### config.mk
export PLATFORM = ihp-sg13g2
export DESIGN_NAME = benes_chk_lane
export DESIGN_NICKNAME = d
export VERILOG_FILES = /design/src/rtl/benes_chk_pkg.sv /design/src/rtl/benes_chk_lane.sv
export SDC_FILE = /design/constraint.sdc
export NUM_CORES = 1
export LEC_CHECK = 0
export ABC_AREA = 1
export BUFFER_PORTS_ARGS = -buffer_cell sg13g2_buf_2
export CORE_AREA = 20 20 83 86
export CTS_BUF_LIST = sg13g2_buf_8
export DETAILED_ROUTE_END_ITERATION = 8
export DIE_AREA = 0 0 103 106
export SYNTH_ARGS = -nofsm -noshare
export SYNTH_HDL_FRONTEND = slang
export SYNTH_SLANG_ARGS = --single-unit
### constraint.sdc
create_clock -name clk -period 3.05 [get_ports clk]
set_input_delay 0.1525 -clock clk [delete_from_list [all_inputs] [get_ports clk]]
set_output_delay 0.1525 -clock clk [all_outputs]
set_load 0.005 [all_outputs]
### src/rtl/benes_chk_pkg.sv
// Shared types and the per-source step rule for the Benes output checker.
package benes_chk_pkg;

    localparam int DEF_SIZE = 8;

    typedef logic [$clog2(DEF_SIZE)-1:0] lane_idx_t;

    typedef enum logic [2:0] {
        ST_IDLE,
        ST_PCHK,
        ST_SETTLE,
        ST_LOCK,
        ST_CHECK,
        ST_DONE
    } chk_state_t;

    // Lower half of the sources count up by s+1, upper half count down by s-SIZE/2+1.
    function automatic int step_of(input int src, input int size);
        if (src < size / 2)
            return src + 1;
        else
            return -(src - size / 2 + 1);
    endfunction

endpackage

### src/rtl/benes_chk_lane.sv
// One output lane: remembers the previous sample and predicts the next one
// from the step of the source lane routed here.
// Optional macro BENES_CHK_FIRST_FAIL_EN exposes the prediction for first-fail capture.
module benes_chk_lane
    import benes_chk_pkg::*;
#(
    parameter int SIZE       = 8,
    parameter int DATA_WIDTH = 8,
    parameter int IDX_W      = $clog2(SIZE)
) (
    input  logic                  clk,
    input  logic                  rst,
    input  logic [IDX_W-1:0]      src,
    input  logic [DATA_WIDTH-1:0] sample,
    input  logic                  lock,
    input  logic                  check,
`ifdef BENES_CHK_FIRST_FAIL_EN
    output logic [DATA_WIDTH-1:0] pred,
`endif
    output logic                  mismatch
);

`ifndef BENES_CHK_FIRST_FAIL_EN
    logic [DATA_WIDTH-1:0] pred;
`endif
    logic [DATA_WIDTH-1:0] prev;
    logic [DATA_WIDTH-1:0] step;

    assign step     = DATA_WIDTH'(step_of(int'(src), SIZE));
    assign pred     = prev + step;
    assign mismatch = check && (sample != pred);

    // Track the live sample so a single slip costs one error, not a lasting offset.
    always_ff @(posedge clk) begin
        if (rst)
            prev <= '0;
        else if (lock || check)
            prev <= sample;
    end

endmodule

After elaboration in Yosys (flattened, before gate mapping)
Cells that the tools add are included.
{"block": "word_totals", "regBits": 8, "input_bits": 15, "out_inout_bits": 1, "wordCells": 11}
{"block": "classes", "addsub": 5, "n_lt_le_gt_ge": 1, "eq_ne": 1, "muxes": 1, "reduce_logical": 2}
{"operator": "8-bit adder", "n": 1}
{"operator": "8-bit two-way mux", "n": 1}
{"operator": "8-bit inequality test", "n": 1}
{"operator": "5-bit negator with 8-bit output", "n": 1}
{"operator": "4-bit by 2-bit adder with 5-bit output, second input constant", "n": 1}
{"operator": "3-bit by 1-bit adder with 4-bit output, second input constant", "n": 1}
{"operator": "3-bit by 3-bit subtractor with 4-bit output, second input constant", "n": 1}
{"operator": "3-bit less-than comparator, second input constant", "n": 1}
{"operator": "1-bit logical AND", "n": 1}
{"operator": "1-bit logical OR", "n": 1}

Depth between registers and ports, before layout
Gate-level depths: netlist (run 1).
{"block": "logic_depth", "word_depth": 7, "ltp_mapped": 15, "ltp_nobuf": 15}

Worst setup path after synthesis (run 1)
No wires, ideal clock.
{"block": "synth_timing", "kind": "input -> output", "start": "input port src[2]", "end": "output port mismatch", "t_arrival_ps": 1059, "t_required_ps": 2897, "setup_slack_ps": 1839, "path_stages": 15, "path_buffers": 1, "path_cell_list": "buf_16 -> a21oi_2 -> nand2_2 -> nand3_1 -> a21oi_2 -> nor2b_2 -> nor2b_2 -> nand2_2 -> nand3_1 -> nand2_2 -> nand2b_2 -> nand2_2 -> nand2_2 -> nor2_2 -> a21oi_2"}
{"block": "synth_between", "elab_chain_len": 7, "elab_cells_between_ends": 9, "cone_classes": "add/sub (5); order compare (1); eq/ne (1); mux (1); reduce/logical (1)"}
{"element": "start, declared", "line_no": "benes_chk_lane.sv:13", "source": "input logic [IDX_W-1:0] src,"}
{"element": "3-bit by 3-bit subtractor with 4-bit output", "line_no": "benes_chk_pkg.sv:22", "source": "return -(src - size / 2 + 1);"}
{"element": "4-bit by 2-bit adder with 5-bit output", "line_no": "benes_chk_pkg.sv:22"}
{"element": "5-bit negator with 8-bit output", "line_no": "benes_chk_pkg.sv:22"}
{"element": "8-bit two-way mux *", "line_no": "benes_chk_pkg.sv:19", "source": "if (src < size / 2)"}
{"element": "8-bit adder *", "line_no": "benes_chk_lane.sv:30", "source": "assign pred = prev + step;"}
{"element": "8-bit inequality test *", "line_no": "benes_chk_lane.sv:31", "source": "assign mismatch = check && (sample != pred);"}
{"element": "1-bit logical AND *", "line_no": "benes_chk_lane.sv:31"}
{"element": "end, declared", "line_no": "benes_chk_lane.sv:20", "source": "output logic mismatch"}
Mark *: on every way between the ends. The rest lies on a longest branch, timed or not.

Worst setup path after layout (run 1)
{"block": "layout_timing", "start": "input port src[0]", "end": "output port mismatch"}
The elaborated chain is that of the path after synthesis.

==> results.py, run 1 <==
metrics = {
    "worst_hold_path": {
        "min_path_cells": 2,
        "hold_path_end": "prev[6]",
        "min_path_type": "in -> reg",
        "min-delay-start": "rst",
    },
    "clock_tree": {
        "cts_root_buf": "buf_8",
        "cts_max_level": 1,
        "insertion_delay_ps": 120,
        "cts_buffers": 3,
        "cts_tree": "built",
        "clkTransAtPathRegs_ps": 20,
        "clock_path_buffers": 2,
        "postCtsSetupBuffers": 0,
        "cts_resized": 0,
        "postCtsHoldBufs": 0,
        "cts_sinks": 8,
    },
    "route": {
        "vias_per_cell": 4.96,
        "drt_iter0_markers": 15,
        "routed_wl_um": 2330,
        "wire_per_inst_um": 16.6,
        "drt_first_pass_iters": 4,
        "vias": 694,
        "drc_errors": 0,
        "ant_nets": 0,
    },
    "cells_and_area": {
        "final_cells": 140,
        "largest_reg_flops": 8,
        "area_growth_pct": 16.1,
        "layout-drive-gt1-share_pct": 22.9,
        "nFillCells": 259,
        "fin_nets": 157,
        "top_regs": "prev: 8 flops",
        "diodes": 0,
        "largest_register": "prev",
    },
    "logic_synthesis": {
        "synth_cells": 114,
        "synth-seq-cells": 8,
        "synth_area_mm2": 0.00141,
        "syn_area_per_cell_um2": 12.4,
        "yosysWarnings": 1,
        "synthDistinctLibCells": 19,
        "yosysSeqAreaShare_pct": 27.8,
    },
    "critical_path": {
        "required_ps": 2900,
        "cp.arrival_ps": 1310,
        "timing.rr.start": "prev[5]",
        "critPathKind": "in -> out",
        "startpoint_type": "input port",
        "cp_max_fo": 4,
        "r2r_slack_ps": 2550,
        "reg2regPathDepth": 2,
        "endpoint_kind": "primary output",
        "reg2reg_to": "prev[5]",
    },
    "place": {
        "placed_cells": 137,
        "io_buffer_count": 15,
        "gp_congestion": 0.460,
        "dp_hpwl_um": 2060,
    },
    "sta": {
        "setup_tns_ps": 0,
        "timing.hold.ws_ps": 226,
        "slew_headroom_pct": 92.6,
        "worst_pin_slew_ps": 185,
        "setup_violations": 0,
        "finalHoldViolCount": 0,
        "fin_skew_ps": 0,
        "rsz0062_at_grt": "false",
        "fmax_ghz": 0.686,
        "period_needed_ps": 1460,
        "drv_fanout": 0,
        "min_period_over_period_pct": 47.8,
        "drv_slew": 0,
    },
    "global_routing": {
        "grt_pass1_vias": 722,
        "grt_pass1_wl_um": 3960,
        "grt_overflow_total": 0,
        "grt_usage_pct": 3.31,
        "antenna_found_initial": 0,
        "grt_max_degree": 9,
    },
    "floorplanning": {
        "io-pin-count": 16,
        "rows": 16,
        "die_area_mm2": 0.0109,
        "coreArea_mm2": 0.00377,
        "die_w_um": 103,
        "die_h_um": 106,
        "start_util_pct": 37.4,
        "taps": 0,
    },
    "power_and_ir_drop": {
        "p_leak_nw": 137,
        "design_power_total_mw": 0.328,
        "cellPowerDensity_mw_per_mm2": 200,
        "vdd_drop_max_v": 0.00178,
    },
    "run": {
        "maxCapViolations": 0,
    },
    "status": {
        "status": "complete, no violations",
    },
}
-- power breakdown --
part	switching [mW]	internal [mW]
sequential	0.00412	0.150
combinational	0.0374	0.0352
clock	0.0289	0.0722
total	0.0704	0.257
-- placed cells by master (no fill, tap or decap) --
cell	count
nand2b_1	4
inv_1	14
dfrbpq_1	8
o21ai_1	2
xnor2_1	14
or2_1	1
nand2_1	15
nand3_1	8
buf_8	3
nor2b_2	2
buf_2	15
nor3_1	10
tiehi	8
nand2b_2	1
nor2_1	19
nand2_2	6
xor2_1	2
buf_1	2
nor2b_1	1
nor2_2	1
a21oi_2	4
-- routing by layer --
layer | share of wire (%) | track usage, % | wire [µm]
Metal4 | 0.90 | 0 | 21
Metal5 | 0 | 0 | 0
Metal3 | 34 | 4.18 | 794
Metal2 | 65 | 9.98 | 1510
-- layout make-up --
class / count / area [µm²] / share of cell area (%)
flip-flops and latches: 8 / 392 / 23.9
repair buffers: 17 / 151 / 9.20
clock buffers: 3 / 70.8 / 4.32
inverters: 14 / 76.2 / 4.66
tie cells: 8 / 58.1 / 3.55
multi-input cells: 90 / 889 / 54.3
-- cells in the mapped netlist (all sizes together) --
library cell	n	area (µm²)
a21oi	4	58.1
buf	1	45.4
dfrbpq	8	392
inv	14	76.2
nand2	21	174
nand2b	5	50.8
nand3	8	72.6
nor2	20	149
nor2b	3	34.5
nor3	10	90.7
o21ai	2	18.1
or2	1	9.07
tiehi	1	7.26
xnor2	14	203
xor2	2	29.0
-- per-stage QoR --
stage          utilization [%]  cell area (µm²)  setup WS (ps)
3_5_place_dp              41.5             1570           1590
4_1_cts                   43.4             1640           1590
6_report                  43.4             1640           1590
3_3_place_gp              41.5             1570           1610
5_1_grt                   43.4             1640           1440
2_1_floorplan                -             1460           1840
-- logic make-up after synthesis --
logic type | synth area share (%)
simple gates | 41.2
compound gates | 5.41
xor+xnor | 16.5
other cells | 0.515
buf+inv | 8.62
flops | 27.8
-- worst max path at each step --
stage	startpoint	endpoint	slack, ps	cells after the start
6_report	src[0]	mismatch	1590	16
5_1_grt	src[0]	mismatch	1440	16
2_1_floorplan	src[2]	mismatch	1840	15
3_5_place_dp	src[0]	mismatch	1590	16
4_1_cts	prev[1]	mismatch	1590	13
3_3_place_gp	src[0]	mismatch	1610	16
-- worst max-delay path, stage by stage --
cell and delay, ps:
buf_2 80, a21oi_2 100, nand2_2 80, nand3_1 70
a21oi_2 80, nor2b_2 70, nor2b_2 50, nand2_2 30
nand3_1 170, nand2_2 90, nand2b_2 50, nand2_2 40
nand2_2 50, nor2_2 60, a21oi_2 50, buf_2 80
Note: power is estimated with default switching activity, not from simulation.
==> run 2, diff against run 1 <==
- clock period: 3.05 -> 1.35 ns (I/O delays scaled with it)
==> run 2 against run 1 <==
Compared with the run above:
- die area stayed put
- highest routed layer unchanged
- first-iteration DRC count is 67% higher
- worst setup slack worse by 1500 ps
- sequential share of layout area is 0.27 points lower
- critical endpoint unchanged
==> results.py, run 2 (synthesized netlist as in run 1, its figures left out) <==
metrics = {
    "status": {
        "status": "complete, no violations",
    },
    "floorplanning": {
        "rows": 16,
        "taps": 0,
        "die_h_um": 106,
        "die_w_um": 103,
        "io-pin-count": 16,
        "die_area_mm2": 0.0109,
        "start_util_pct": 37.4,
        "coreArea_mm2": 0.00377,
    },
    "critical_path": {
        "cp_slowest_cell": "dfrbpq_2",
        "critical_path_depth": 14,
        "reg2reg_to": "prev[1]",
        "cp_max_fo": 4,
        "crit_family": "simple AND/OR/NAND/NOR gates",
        "path_cells": "nand2_2 > inv_2 > a21oi_2 > nor2b_2 > nor2b_2 > nand2_2 > nand3_1 > nand2_2 > nand2b_2 > nand2_2 > nand2_2 > nor2_2 > a21oi_2 > buf_2",
        "cp-startpoint": "prev[0]",
        "startpoint_type": "register",
        "max_stage_delay_ps": 200,
        "endpoint": "mismatch",
        "path_buf_inv": 2,
        "critPathKind": "reg -> out",
        "timing.rr.start": "prev[1]",
        "r2r_slack_ps": 830,
        "path_common_cell": "nand2_2",
        "endpoint_kind": "primary output",
        "required_ps": 1280,
        "cp.arrival_ps": 1240,
        "reg2regPathDepth": 3,
    },
    "sta": {
        "finalHoldViolCount": 0,
        "setup_tns_ps": 0,
        "rsz0062_at_grt": "true",
        "drv_fanout": 0,
        "min_period_over_period_pct": 96.5,
        "setup_violations": 0,
        "fin_skew_ps": 0,
        "worst_pin_slew_ps": 172,
        "worst_slack_ps": 46.9,
        "fmax_ghz": 0.767,
        "slew_headroom_pct": 93.2,
        "period_needed_ps": 1300,
        "drv_slew": 0,
    },
    "place": {
        "pre_cts_ws_ps": 78.3,
        "gp_congestion": 0.459,
        "io_buffer_count": 15,
        "placed_cell_area_mm2": 0.00157,
        "dp_hpwl_um": 2050,
    },
    "global_routing": {
        "antenna_found_initial": 0,
        "grt_max_degree": 9,
        "grt_usage_pct": 3.30,
        "grt_pass1_vias": 737,
        "grt_pass1_wl_um": 4000,
        "grt_overflow_total": 0,
    },
    "route": {
        "ant_nets": 0,
        "routed-wl-metal4_um": 24,
        "vias_per_cell": 4.79,
        "wl_metal3_um": 761,
        "drc_errors": 0,
        "wl_metal2_um": 1590,
        "routed_wl_um": 2370,
        "wire_per_inst_um": 16.6,
        "vias": 685,
        "drt_iter0_markers": 25,
        "drt_first_pass_iters": 2,
    },
    "cells_and_area": {
        "area_growth_pct": 19.0,
        "fin_nets": 160,
        "layout-drive-gt1-share_pct": 27.3,
        "largest_register": "prev",
        "design_area_mm2": 0.00168,
        "post-route-util_pct": 44.5,
        "top_regs": "prev: 8 flops",
        "final_cell_mix": "nor2_1 (19), buf_2 (15), xnor2_1 (14), nand2_1 (13), inv_1 (12)",
        "final_common_cell": "nor2_1",
        "largest_reg_flops": 8,
        "diodes": 0,
    },
    "clock_tree": {
        "cts_tree": "built",
        "cts_sinks": 8,
        "cts_max_level": 1,
        "postCtsHoldBufs": 0,
        "cts_buffers": 3,
        "cts_root_buf": "buf_8",
        "insertion_delay_ps": 120,
        "clock_path_buffers": 2,
        "clkTransAtPathRegs_ps": 20,
    },
    "worst_hold_path": {
        "min_path_type": "in -> reg",
    },
    "run": {
        "maxCapViolations": 0,
    },
    "power_and_ir_drop": {
        "cellPowerDensity_mw_per_mm2": 443,
        "vdd_drop_max_v": 0.00448,
        "p_leak_nw": 137,
    },
}
run 2: cell types whose count changed in the layout (fill, tap and decap cells not counted):
cell | previous run | this run
nand2_2 | 6 | 8
inv_1 | 14 | 12
inv_4 | 0 | 1
nand2_1 | 15 | 13
inv_2 | 0 | 1
dfrbpq_2 | 0 | 3
buf_1 | 2 | 5
dfrbpq_1 | 8 | 5
run 2: how the worst min path moves through the flow:
stage / cells past startpoint / slack [ps] / startpoint / endpoint
3_3_place_gp: 2 / 260 / rst / prev[2]
2_1_floorplan: 1 / 130 / rst / prev[0]
4_1_cts: 2 / 140 / rst / prev[7]
5_1_grt: 2 / 150 / rst / prev[5]
3_5_place_dp: 2 / 260 / rst / prev[4]
6_report: 2 / 140 / rst / prev[7]
run 2: repair_timing:
action / in CTS / in global routing
resized for setup: 0 / 8
setup buffers: 0 / 3
setup endpoints to repair: 0 / 1
run 2: where the power goes:
group          internal [mW]  switching (mW)  total [mW]
sequential             0.341         0.00970       0.351
clock                  0.163          0.0596       0.223
combinational         0.0818          0.0876       0.169
total                  0.586           0.157       0.743
run 2: layout make-up:
| cell class | count | area (µm²) |
|---|---|---|
| multi-input combinational | 90 | 896 |
| clock buffer | 3 | 70.8 |
| timing repair buffer | 20 | 172 |
| tie | 8 | 58.1 |
| sequential | 8 | 397 |
| inverter | 14 | 83.5 |
| fill | 245 | 2100 |
run 2: stage by stage:
step,total power [mW],hold WS (ps),instances
2_1_floorplan,0.479,126,121
4_1_cts,0.740,137,140
3_3_place_gp,0.510,261,137
6_report,0.743,136,143
3_5_place_dp,0.516,265,137
5_1_grt,0.780,147,143
run 2: routing by layer:
metal	vias to the layer above	track usage (%)	share of wire [%]
Metal2	269	9.98	67
Metal4	0	0	1.0
Metal1	410	-	-
Metal3	6	4.15	32
Metal5	-	0	0
run 2: worst reg2reg max path, delay by kind of cell, from the launching register on:
family / cells / stage delay (ps)
AND/OR/NAND/NOR: 2 / 110
buffers and inverters: 1 / 80
flip-flops: 1 / 200
